$ cat config.mk
export PLATFORM = ihp-sg13g2
export DESIGN_NAME = shift_iter_16b
export DESIGN_NICKNAME = d
export VERILOG_FILES = /design/src/rtl/shift_defs.sv /design/src/rtl/reverse_16b.sv /design/src/rtl/shift_iter_16b.sv
export SDC_FILE = /design/constraint.sdc
export NUM_CORES = 1
export LEC_CHECK = 0
export BUFFER_PORTS_ARGS = -buffer_cell sg13g2_buf_2
export CAP_MARGIN = 20
export CORE_UTILIZATION = 28
export CTS_CLUSTER_SIZE = 4
export DETAILED_ROUTE_END_ITERATION = 6
export MAX_ROUTING_LAYER = Metal4
export SLEW_MARGIN = 20
export SYNTH_ARGS = -nofsm -noshare
export SYNTH_HDL_FRONTEND = slang
export SYNTH_SLANG_ARGS = --single-unit
$ cat constraint.sdc
create_clock -name clk -period 2.1 [get_ports clk]
set_clock_uncertainty 0.2 [all_clocks]
set_input_delay 0.21 -clock clk [delete_from_list [all_inputs] [get_ports clk]]
set_output_delay 0.21 -clock clk [all_outputs]
set_load 0.01 [all_outputs]
$ cat src/rtl/shift_defs.sv
// Shared op-code and FSM state encodings for the iterative 16-bit shifter.
// Right-hand ops are done by reversing bits, shifting left, then reversing back.
package shift_defs;

  localparam logic [1:0] OP_ROL = 2'b00;
  localparam logic [1:0] OP_SLL = 2'b01;
  localparam logic [1:0] OP_ROR = 2'b10;
  localparam logic [1:0] OP_SRL = 2'b11;

  typedef enum logic [1:0] {
    ST_IDLE  = 2'd0,
    ST_SHIFT = 2'd1,
    ST_DONE  = 2'd2
  } state_e;

  function automatic logic op_is_right(input logic [1:0] op);
    return (op == OP_ROR) || (op == OP_SRL);
  endfunction

  function automatic logic op_is_logical(input logic [1:0] op);
    return (op == OP_SLL) || (op == OP_SRL);
  endfunction

  function automatic logic op_is_rotate(input logic [1:0] op);
    return (op == OP_ROL) || (op == OP_ROR);
  endfunction

endpackage

$ cat src/rtl/reverse_16b.sv
// Conditional 16-bit bit reversal; passes data through unchanged when revBit=0.
module reverse_16b (
  input  logic        revBit,
  input  logic [15:0] din,
  output logic [15:0] dout
);

  logic [15:0] rev;

  always_comb begin
    for (int i = 0; i < 16; i++) begin
      rev[i] = din[15-i];
    end
  end

  assign dout = revBit ? rev : din;

endmodule

$ cat src/rtl/shift_iter_16b.sv
// Iterative 16-bit shifter/rotator: one bit position per clock, ROR/SRL via reversal.
//   state | meaning
//   IDLE  | waiting for start
//   SHIFT | shifting shreg left once per cycle until count reaches 0
//   DONE  | out holds a new result, done=1 for this cycle; start accepted
module shift_iter_16b
  import shift_defs::*;
(
  input  logic        clk,
  input  logic        rst,
  input  logic        start,
  input  logic [1:0]  op,
  input  logic [3:0]  amt,
  input  logic [15:0] in,
  output logic        ready,
  output logic        busy,
  output logic        done,
  output logic [15:0] out
);

  state_e      state_q, state_d;
  logic [1:0]  op_q, op_d;
  logic [3:0]  count_q, count_d;
  logic [15:0] shreg_q, shreg_d;
  logic [15:0] out_q, out_d;
  logic [15:0] in_rev;
  logic [15:0] shreg_rev;

  reverse_16b u_rev_in (
    .revBit (op_is_right(op)),
    .din    (in),
    .dout   (in_rev)
  );

  reverse_16b u_rev_out (
    .revBit (op_is_right(op_q)),
    .din    (shreg_q),
    .dout   (shreg_rev)
  );

  always_comb begin
    state_d = state_q;
    op_d    = op_q;
    count_d = count_q;
    shreg_d = shreg_q;
    out_d   = out_q;
    unique case (state_q)
      ST_IDLE: begin
        if (start) begin
          state_d = ST_SHIFT;
          op_d    = op;
          count_d = amt;
          shreg_d = in_rev;
        end
      end
      ST_SHIFT: begin
        if (count_q != 4'd0) begin
          // Rotates wrap bit 15 into bit 0; logical shifts zero-fill.
          shreg_d = {shreg_q[14:0], op_is_logical(op_q) ? 1'b0 : shreg_q[15]};
          count_d = count_q - 4'd1;
        end else begin
          state_d = ST_DONE;
          out_d   = shreg_rev;
        end
      end
      ST_DONE: begin
        if (start) begin
          state_d = ST_SHIFT;
          op_d    = op;
          count_d = amt;
          shreg_d = in_rev;
        end else begin
          state_d = ST_IDLE;
        end
      end
      default: state_d = ST_IDLE;
    endcase
  end

  always_ff @(posedge clk) begin
    if (rst) begin
      state_q <= ST_IDLE;
      op_q    <= 2'b00;
      count_q <= 4'd0;
      shreg_q <= 16'h0000;
      out_q   <= 16'h0000;
    end else begin
      state_q <= state_d;
      op_q    <= op_d;
      count_q <= count_d;
      shreg_q <= shreg_d;
      out_q   <= out_d;
    end
  end

  assign ready = (state_q == ST_IDLE) || (state_q == ST_DONE);
  assign busy  = (state_q == ST_SHIFT);
  assign done  = (state_q == ST_DONE);
  assign out   = out_q;

endmodule

# --- Word level (Yosys, flattened, before mapping) ---
# Index checks and enable logic that the tools add are counted.
totals:
  register_bits: 40
  in_bits: 25
  output_inout_bits: 19
classes:
  add_sub_neg: 1
  n_eq_ne: 11
  muxes: 13
  bitwise: 1
  reduce_logical: 12
ops:
  columns: ["cell", "count"]
  rows:
  - ["two-way mux 16 bit", 4]
  - ["case mux 16 bit (2 select lines)", 1]
  - ["== test 2 bit (second input constant)", 5]
  - ["two-way mux 4 bit", 2]
  - ["case mux 4 bit (2 select lines)", 1]
  - ["case mux 2 bit (3 select lines)", 1]
  - ["AND reduction 2 bit", 3]
  - ["== test 2 x 1 -> 1 bit (second input constant)", 2]
  - ["logical OR 1 bit", 4]
  - ["two-way mux 2 bit", 2]
  - ["inequality test 2 x 1 -> 1 bit (second input constant)", 2]
  - ["inequality test 2 bit (second input constant)", 2]
  - ["nonzero test 4 bit", 1]
  - ["subtractor 4 x 1 -> 4 bit (second input constant)", 1]
  - ["AND reduction 3 bit", 1]
  - ["zero test 2 bit", 1]
  - ["two-way mux 1 bit", 2]
  - ["nonzero test 2 bit", 1]
  - ["OR reduction 2 bit", 1]
  - ["NOT 1 bit", 1]

# --- Longest topological paths before layout ---
# Gate-level depths: netlist (run 1).
logic_depth:
  ltp_word: 5
  mapped_depth: 6

# --- Hierarchy ---
# Synthesis (run 1) repeated with hierarchy kept, for this count alone.
hier_totals:
  cells_unflattened: 248
  area_unflattened_um2: 4539.6
by_module_without_submodules:
  columns: ["mod", "n_inst", "cells_each", "area_each_um2", "seq_area_each_um2"]
  rows:
  - ["shift_iter_16b", 1, 212, 3755.8, 1959.6]
  - ["reverse_16b", 2, 18, 391.9, 0.0]

# --- Worst setup path before layout (run 1) ---
# No wires, ideal clock.
synth_path:
  kind: "reg2reg"
  start: "register count_q[0]"
  end: "register shreg_q[10]"
  setup_time_ns: 0.127
  t_arrival_ns: 0.854
  slack_ns: 0.919
  path_stages_with_launch: 6
  path_buffers: 1
  path_cell_list: "dfrbpq_1 > or4_1 > a21oi_2 > buf_8 > nand2_2 > a21oi_2"
synth_between:
  elab_chain_len: 3
synth_rtl:
  columns: ["element", "line_no", "rtl"]
  rows:
  - ["start, declared", "shift_iter_16b.sv:23", "logic [3:0] count_q, count_d;"]
  - ["start signal, assigned", "shift_iter_16b.sv:90", "count_q <= count_d;"]
  - ["nonzero test 4 bit", "shift_iter_16b.sv:57", "if (count_q != 4'd0) begin"]
  - ["inequality test 2 x 1 -> 1 bit (no source line)", null, null]
  - ["AND reduction 3 bit (no source line)", null, null]
  - ["end signal, assigned", "shift_iter_16b.sv:91", "shreg_q <= shreg_d;"]
  - ["end, declared", "shift_iter_16b.sv:24", "logic [15:0] shreg_q, shreg_d;"]
# No other way between the ends.
# A chain may end at the register's enable or synchronous reset.

# --- Worst setup path after layout (run 1) ---
layout_path:
  start: "register count_q[0]"
  end: "register out_q[8] (netlist: out[8])"
layout_between:
  elab_chain_len: 3
layout_rtl:
  columns: ["element", "line_no", "rtl"]
  rows:
  - ["nonzero test 4 bit", "shift_iter_16b.sv:57", null]
  - ["NOT 1 bit (no source line)", null, null]
  - ["AND reduction 2 bit (no source line)", null, null]
  - ["end signal, assigned", "shift_iter_16b.sv:92", "out_q <= out_d;"]
  - ["end, declared", "shift_iter_16b.sv:25", "logic [15:0] out_q, out_d;"]
# No other way between the ends.

==> results of run 1 <==
-- cells in the mapped netlist --
cell	count	share of area
buf_2	7	0.015
buf_8	2	0.011
nor2_2	1	0.0026
nand2b_1	3	0.0064
a21oi_1	14	0.030
o21ai_1	4	0.0086
buf_1	5	0.0086
tiehi	1	0.0017
nor4_2	1	0.0051
mux2_1	45	0.19
nor2b_2	1	0.0030
nand2_1	30	0.051
or4_1	1	0.0034
a21oi_2	10	0.034
nand2b_2	2	0.0069
dfrbpq_1	40	0.46
a22oi_1	1	0.0026
nor3_1	18	0.039
nor2b_1	1	0.0021
nor2_1	36	0.062
buf_4	2	0.0069
a221oi_1	1	0.0034
nand3_1	1	0.0021
nand3b_1	1	0.0030
nor4_1	2	0.0051
inv_1	3	0.0039
nand2_2	10	0.026
-- flip-flops by register name, indices dropped and copies added, names as in the netlist --
| signal | cells |
|---|---|
| op_q | 2 |
| state_q | 2 |
| out | 16 |
| shreg_q | 16 |
| count_q | 4 |
-- worst paths after layout --
check	from	endpoint	depth (start not counted)
worst max-delay path	count_q[0]$_SDFFE_PP0P_	out[8]$_SDFFE_PP0P_	6
worst min register to register	op_q[0]$_SDFFE_PP0P_	op_q[0]$_SDFFE_PP0P_	2
worst max register to register	count_q[0]$_SDFFE_PP0P_	out[8]$_SDFFE_PP0P_	6
worst min-delay path	amt[1]	count_q[1]$_SDFFE_PP0P_	3
-- stage by stage --
stage / util / instance area (µm²)
final: 0.342 / 5060
after global routing: 0.342 / 5060
after CTS: 0.342 / 5060
after detailed placement: 0.329 / 4860
after global placement: 0.329 / 4860
after floorplan: - / 4510
-- worst max-delay path, stage by stage, from the launching register on --
cell and delay (ps):
dfrbpq_1 240, or4_1 280, nor2_2 120, buf_1 150, buf_1 170, nor2_1 60
nor3_1 100
-- power by group --
group / switching, mW / total [mW] / internal [mW]
combinational: 0.143 / 0.288 / 0.145
sequential: 0.0363 / 1.16 / 1.12
clock: 0.167 / 0.324 / 0.157
total: 0.346 / 1.77 / 1.42
-- layout by cell type, fill, tap and decap left out --
cell,n
a21oi_1,14
a21oi_2,10
a221oi_1,1
a22oi_1,1
buf_1,19
buf_2,43
buf_4,9
dfrbpq_1,40
dlygate4sd3_1,4
inv_1,3
mux2_1,45
nand2_1,30
nand2_2,10
nand2b_1,3
nand2b_2,2
nand3_1,1
nand3b_1,1
nor2_1,36
nor2_2,1
nor2b_1,1
nor2b_2,1
nor3_1,18
nor4_1,2
nor4_2,1
o21ai_1,4
or4_1,1
tiehi,40
-- layout make-up --
cell class	count	area, µm²
fill	987	9750
multi-input combinational	183	2070
sequential	40	1960
timing repair buffer	66	593
tie	40	290
clock buffer	9	131
inverter	3	16.3
-- metal layers --
metal   share of wire  vias to the layer above  track usage
Metal2           0.52                      741       0.0960
Metal3           0.48                        6       0.0728
Metal1              -                     1014            -
Metal5              0                        -            -
Metal4         0.0033                        0            0
-- logic make-up (layout without fill, tap and decap cells) --
group                  count (synthesis)  count (layout)  share of synthesized area
AOI/OAI and AO/OA                     30              30                     0.0789
buffers and inverters                 19              78                     0.0455
and+or+nand+nor                      108             108                      0.218
DFF                                   40              40                      0.463
other                                  1              40                    0.00172
muxes                                 45              45                      0.193
-- repair_timing --
item,4_1_cts,5_1_grt
resized for setup,0,0
endpoints found under the hold margin,4,0
hold buffers,4,0
==> metrics.cfg, run 1 <==
[run_status]
status = finished clean

[route]
routed_via_density = 5.16
vias = 1761
wl_metal2_um = 3740
wirelength_um = 7190
metal4_length_um = 24
wl_per_cell_um = 21.1
dr.pass1.iters = 4
wl_metal3_um = 3430
drt_iter0_markers = 64
final_antenna_net_count = 0
drc_errors = 0

[global_routing]
grt_usage = 0.0577
antenna_found_initial = 0
grt-ovfl-total = 0
grt_pass1_vias = 1954
grt_max_degree = 9
grt_pass1_wl_um = 11500

[sta]
fmax_mhz = 693
tns_ps = 0
fin_crit_ps = 1440
hold_ws_ps = 14.2
rsz0062_at_grt = false
hold_violations = 0
drv_fanout = 0
tightest_slew_ps = 234
final.setup.worst_slack_ps = 656
setup_viol = 0
slew_headroom = 0.907
finalMaxSlewViolations = 0
period_share = 0.688

[clocking]
clk_pin_slew_worst_paths_ps = 40
cts_made_buffers = 9
cts_setup_buffers = 0
cts.htree.levels = 3
clock_path_buffers = 2
clock-root-buffer = buf_4
cts_tree = done
clock_latency_ps = 230
clock_sinks = 40

[floorplanning]
num_tap_cells = 0
rows = 32
initial_core_util = 0.286
core_area_mm2 = 0.0148
dieArea_mm2 = 0.0249
io_pins = 44
chipHeight_um = 158
fp.dieW_um = 158

[worst_setup_path]
critPathArrivalTime_ps = 1340
cp-start-kind = register
path_max_fanout = 8
cp_data_required_time_ps = 2000
endpoint_kind = register
regToRegSetupSlack_ps = 660
critPathKind = reg2reg

[logic_synthesis]
syn_area_mm2 = 0.00423
synth_cell_types = 27
yosysSeqAreaShare = 0.463
synth_seq_cells = 40
yosys_warnings = 1
syn_avg_cell_area_um2 = 17.4
synthCells = 243

[flow_run]
maxCapViolations = 0

[pwr]
peakVddDrop_mv = 3.13
leakagePower_nw = 626
p_total_mw = 1.77
power_density_mw_per_mm2 = 349

[placement]
dp_slack_ps = 660
placed_cells = 328
port_buffers = 43
routabilityCongestion = 0.596
dp_hpwl_um = 5920

[finish]
area_growth_syn_to_layout_pct = 19.6
diodes = 0
nNetsFinal = 368
fin_cells = 341
drive_above_1_share = 0.226

[hold_path]
hp-class = in2reg

Note: power is estimated with default switching activity, not from simulation.
==> inputs of run 2 (changes only) <==
Clock period 2.1 ns to 1.39 ns, I/O delays scaled along.
==> run 2 against run 1 <==
  * Register-to-register slack lost 540 ps
  * Critical path depth shrank 2
  * Final cell count grew 3.5%
  * First-iteration DRC count grew 28%
  * Final area grew 2.5%
  * Die area is the same
  * Power grew 52%
  * Hold slack gained 19 ps
  * Core utilization grew 0.85 points
  * Critical endpoint is now busy
  * Largest power group unchanged
  * Highest routed layer unchanged
==> metrics.cfg, run 2 (synthesized netlist as in run 1, its figures left out) <==
[run_status]
status = finished clean

[sta]
period_share = 0.923
hold_violations = 0  ; unchanged
hold_ws_ps = 33.3  ; +19.1 ps
fin_crit_ps = 1280
tns_ps = 0  ; unchanged
drv_fanout = 0  ; unchanged
setup_viol = 0  ; unchanged
rsz0062_at_grt = false
fmax_mhz = 779
finalMaxSlewViolations = 0  ; unchanged
tightest_slew_ps = 204  ; -30.2 ps
slew_headroom = 0.919  ; +0.0121

[global_routing]
grt_usage = 0.0592  ; +0.00146
grt-ovfl-total = 0  ; unchanged
grt_max_degree = 9  ; unchanged
antenna_found_initial = 0  ; unchanged
grt_pass1_vias = 2012  ; +3.0%
grt_pass1_wl_um = 11900  ; +3.3%

[floorplanning]
rows = 32  ; unchanged
num_tap_cells = 0  ; unchanged
dieArea_mm2 = 0.0249  ; unchanged
chipHeight_um = 158  ; unchanged
core_area_mm2 = 0.0148  ; unchanged
initial_core_util = 0.286  ; unchanged
io_pins = 44  ; unchanged
fp.dieW_um = 158  ; unchanged

[route]
wirelength_um = 7460  ; +3.8%
dr.pass1.iters = 4  ; unchanged
drc_errors = 0  ; unchanged
wl_per_cell_um = 21.1  ; +0.31%
final_antenna_net_count = 0  ; unchanged
routed_via_density = 5.19  ; +0.55%
vias = 1833  ; +4.1%
drt_iter0_markers = 82  ; +28%

[pwr]
p_int_mw = 2.16  ; +52%
switchingPower_mw = 0.529  ; +53%
peakVddDrop_mv = 6.50  ; +110%
p_sw_frac = 0.196  ; +0.000752
leakagePower_nw = 615  ; -1.8%
pwr-share-comb = 0.169  ; +0.006
sequentialPowerShare = 0.649  ; -0.004
clkPwrFrac = 0.182  ; about the same
power_density_mw_per_mm2 = 519  ; +49%

[clocking]
clock_latency_ps = 230  ; about the same
cts_made_buffers = 9  ; unchanged
cts_tree = done
cts.htree.levels = 3  ; unchanged
clock_path_buffers = 2  ; unchanged
clock-root-buffer = buf_4
clock_sinks = 40  ; unchanged
clk_pin_slew_worst_paths_ps = 40  ; about the same

[finish]
mostFrequentLayoutCells = 46 x buf_2, 45 x mux2_1, 40 x dfrbpq_1, 40 x tiehi, 36 x nor2_1
post-route-util = 0.350  ; +0.00846
nNetsFinal = 380  ; +3.3%
seqCellArea_mm2 = 0.00196  ; unchanged
nFillCells = 1009  ; +2.2%
diodes = 0  ; unchanged
area_growth_syn_to_layout_pct = 22.6
drive_above_1_share = 0.232  ; +0.00649
layout_commonest_cell = buf_2
fin_cells = 353  ; +3.5%
multiInputGateArea_mm2 = 0.00207  ; unchanged
design_area_mm2 = 0.00519  ; +2.5%

[placement]
dp_hpwl_um = 6010  ; +1.5%
placed_cells = 332  ; +1.2%
port_buffers = 43  ; unchanged
routabilityCongestion = 0.591  ; -0.77%
postPlaceCellArea_mm2 = 0.00491  ; +0.90%

[worst_setup_path]
critPathArrivalTime_ps = 940  ; -400 ps
cp_data_required_time_ps = 1050  ; -950 ps
critPathKind = reg2out
cp-start-kind = register
path_max_fanout = 7  ; -1
endpoint_kind = output port

[hold_path]
hp-class = in2reg

[flow_run]
maxCapViolations = 0  ; unchanged

-- run 2: cell types whose count changed in the layout (fill, tap and decap cells not counted) --
cell | previous run | this run
buf_1 | 19 | 24
buf_2 | 43 | 46
buf_4 | 9 | 11
dlygate4sd3_1 | 4 | 6
-- run 2: metrics by stage --
| step | power [mW] | setup WS [ps] |
|---|---|---|
| after global routing | 2.83 | 3.89 |
| after global placement | 2.20 | 144 |
| after floorplan | 2.08 | 209 |
| final | 2.69 | 106 |
| after detailed placement | 2.21 | 84.2 |
| after CTS | 2.71 | 64.8 |
-- run 2: repair_timing --
action / in CTS / in global routing
resized for setup: 0 / 1
endpoints found under the hold margin: 8 / 0
setup buffers: 0 / 6
hold buffers: 6 / 0
setup endpoints to repair: 0 / 24
-- run 2: worst paths after layout --
path	start	endpoint	slack, ps	depth (start not counted)
max	state_q[0]$_SDFFE_PP0P_	busy	110	4
min	start	count_q[3]$_SDFFE_PP0P_	30	4
max reg2reg	count_q[1]$_SDFFE_PP0P_	out[2]$_SDFFE_PP0P_	120	5
min reg2reg	out[5]$_SDFFE_PP0P_	out[5]$_SDFFE_PP0P_	120	2
-- run 2: power by group through the flow --
stage | clock, mW | sequential [mW] | combinational, mW
6_report | 0.489 | 1.75 | 0.456
5_1_grt | 0.554 | 1.76 | 0.513
4_1_cts | 0.507 | 1.75 | 0.452
3_5_place_dp | 0 | 1.77 | 0.440
3_3_place_gp | 0 | 1.76 | 0.435
2_1_floorplan | 0 | 1.76 | 0.325
-- run 2: per-layer routing --
layer / vias to the layer above / GRT usage / wire, µm
Metal2: 775 / 0.101 / 3930
Metal3: 17 / 0.0724 / 3450
Metal1: 1041 / - / -
Metal4: 0 / 0 / 83
Metal5: - / - / 0
-- run 2: cell type report --
cell class / instances / share of cell area
Multi-Input combinational cell: 183 / 0.399
Sequential cell: 40 / 0.378
Timing Repair Buffer: 78 / 0.139
Tie cell: 40 / 0.0560
Clock buffer: 9 / 0.0252
Inverter: 3 / 0.00315
-- run 2: critical path, cell delays in order (launching register included) --
cell and delay (ps):
dfrbpq_1 240, nand2b_2 130, inv_1 100, buf_1 140, buf_2 110
==> inputs of run 3 (changes only) <==
Settings changed: CAP_MARGIN 20 to 5, CORE_UTILIZATION 28 to 57, PLACE_DENSITY set to 0.82, SETUP_SLACK_MARGIN set to 0.5.
==> run 3 against run 2 <==
  * Via count is 25% higher
  * Critical path depth is 3 higher
  * Setup slack improved by 44 ps
  * Hold slack improved by 34 ps
  * First-iteration DRC count increased by 62%
  * Final area is 17% higher
  * Critical endpoint is now shreg_q[12]$_SDFFE_PP0P_
==> metrics.cfg, run 3 (synthesized netlist as in run 1, its figures left out) <==
[worst_setup_path]
cp_data_required_time_ps = 1300  ; +250 ps
ff2ff_path_depth = 7  ; +2
cpPeakStageDelay_ps = 200  ; -40 ps
crit_top_cell = buf_2
critPathKind = reg2reg
crit_chain = buf_2, nor4_2, o21ai_1, buf_2, buf_2, nand2_1, a21oi_2
r2r_start = count_q[2]$_SDFFE_PP0P_
path_max_fanout = 5  ; -2
cp-start-kind = register
endpoint_kind = register
critPathArrivalTime_ps = 1150  ; +210 ps
cp_slowest_cell = dfrbpq_2
critPathLaunch = count_q[2]$_SDFFE_PP0P_

[sta]
final.setup.worst_slack_ps = 150  ; +43.7 ps
hold_ws_ps = 67.2  ; +33.9 ps
period_share = 0.892  ; -0.0314
rsz0062_at_grt = true
tightest_slew_ps = 220  ; +15.9 ps
fin_crit_ps = 1240  ; -43.7 ps
slew_headroom = 0.912  ; -0.00636
setup_viol = 0  ; unchanged
fmax_mhz = 806  ; +3.5%
tns_ps = 0  ; unchanged
drv_fanout = 0  ; unchanged
finalMaxSlewViolations = 0  ; unchanged
hold_violations = 0  ; unchanged

[clocking]
clock-root-buffer = buf_4
clk_pin_slew_worst_paths_ps = 50  ; about the same
clock_path_buffers = 2  ; unchanged
clock_latency_ps = 230  ; about the same
cts_tree = done
clock_sinks = 40  ; unchanged
cts_made_buffers = 9  ; unchanged
cts.htree.levels = 3  ; unchanged

[finish]
nNetsFinal = 408  ; +7.4%
fin_cells = 387  ; +9.6%
post-route-util = 0.853  ; +0.503
drive_above_1_share = 0.486  ; +0.253
diodes = 0  ; unchanged
layout_commonest_cell = buf_2
area_growth_syn_to_layout_pct = 43.4
mostFrequentLayoutCells = 56 x buf_2, 45 x mux2_1, 40 x tiehi, 33 x nor2_2, 33 x buf_1
nFillCells = 202  ; -80%

[floorplanning]
chipHeight_um = 121  ; -23%
dieArea_mm2 = 0.0147  ; -41%
rows = 22  ; -31%
core_area_mm2 = 0.00711  ; -52%
fp.dieW_um = 121  ; -23%
initial_core_util = 0.595  ; +0.310
num_tap_cells = 0  ; unchanged
io_pins = 44  ; unchanged

[global_routing]
grt_pass1_vias = 2148  ; +6.8%
grt_usage = 0.116  ; +0.0571
antenna_found_initial = 0  ; unchanged
grt-ovfl-total = 0  ; unchanged
grt_max_degree = 9  ; unchanged
grt_pass1_wl_um = 13400  ; +13%

[hold_path]
hp-class = in2reg
whs_path_depth = 3  ; -1
min_from = rst

[route]
drc_errors = 0  ; unchanged
drt_iter0_markers = 133  ; +62%
final_antenna_net_count = 0  ; unchanged
routed_via_density = 5.90  ; +14%
vias = 2284  ; +25%
wirelength_um = 10400  ; +39%
wl_per_cell_um = 26.9  ; +27%
dr.pass1.iters = 4  ; unchanged

[placement]
routabilityCongestion = 0.602  ; +1.8%
dp_slack_ps = 92.9  ; +8.70 ps
dp_hpwl_um = 5580  ; -7.1%
placed_cells = 332  ; unchanged
port_buffers = 43  ; unchanged

[pwr]
power_density_mw_per_mm2 = 501  ; -3.5%
peakVddDrop_mv = 4.26  ; -34%
leakagePower_nw = 128  ; -79%

[flow_run]
maxCapViolations = 0  ; unchanged

[run_status]
status = finished clean

-- run 3: timing repair --
item / in CTS / in global routing
hold buffers: 5 / 1
gates cloned: 0 / 0
setup buffers: 26 / 8
pin swaps: 21 / 36
endpoints found under the hold margin: 6 / 1
endpoints found under the setup margin: 42 / 52
resized for setup: 45 / 59
-- run 3: metal layers --
layer	routed length [µm]	share of wire	track usage
Metal2	5340	0.51	0.212
Metal3	4150	0.40	0.120
Metal4	914	0.088	0.0153
Metal5	0	0	-
-- run 3: path summary, 6_finish.rpt --
kind,to,slack (ps)
max,shreg_q[12]$_SDFFE_PP0P_,150
min,shreg_q[11]$_SDFFE_PP0P_,70
max reg2reg,shreg_q[12]$_SDFFE_PP0P_,150
min reg2reg,out[4]$_SDFFE_PP0P_,100
-- run 3: cell type report --
| type | instances | area (µm²) | share of cell area |
|---|---|---|---|
| inverter | 3 | 27.2 | 0.00449 |
| sequential | 40 | 1980 | 0.327 |
| tie | 40 | 290 | 0.0479 |
| timing repair buffer | 106 | 1210 | 0.199 |
| multi-input combinational | 183 | 2380 | 0.393 |
| clock buffer | 15 | 174 | 0.0287 |
-- run 3: stage by stage --
step	total power, mW	cell area [µm²]
after global placement	2.22	4970
after detailed placement	2.23	4970
after CTS	2.87	5660
final	3.04	6060
after global routing	3.15	6060
after floorplan	2.10	4580
-- run 3: power by group --
group          internal [mW]  switching, mW
clock                  0.286          0.284
combinational          0.367          0.334
sequential              1.70         0.0695
total                   2.35          0.687
-- run 3: critical path: cells and delay by family (launching register included) --
kind / cells / cell delay, ps
DFF: 1 / 200
buffers and inverters: 3 / 300
and+or+nand+nor: 2 / 260
AOI/OAI and AO/OA: 2 / 160
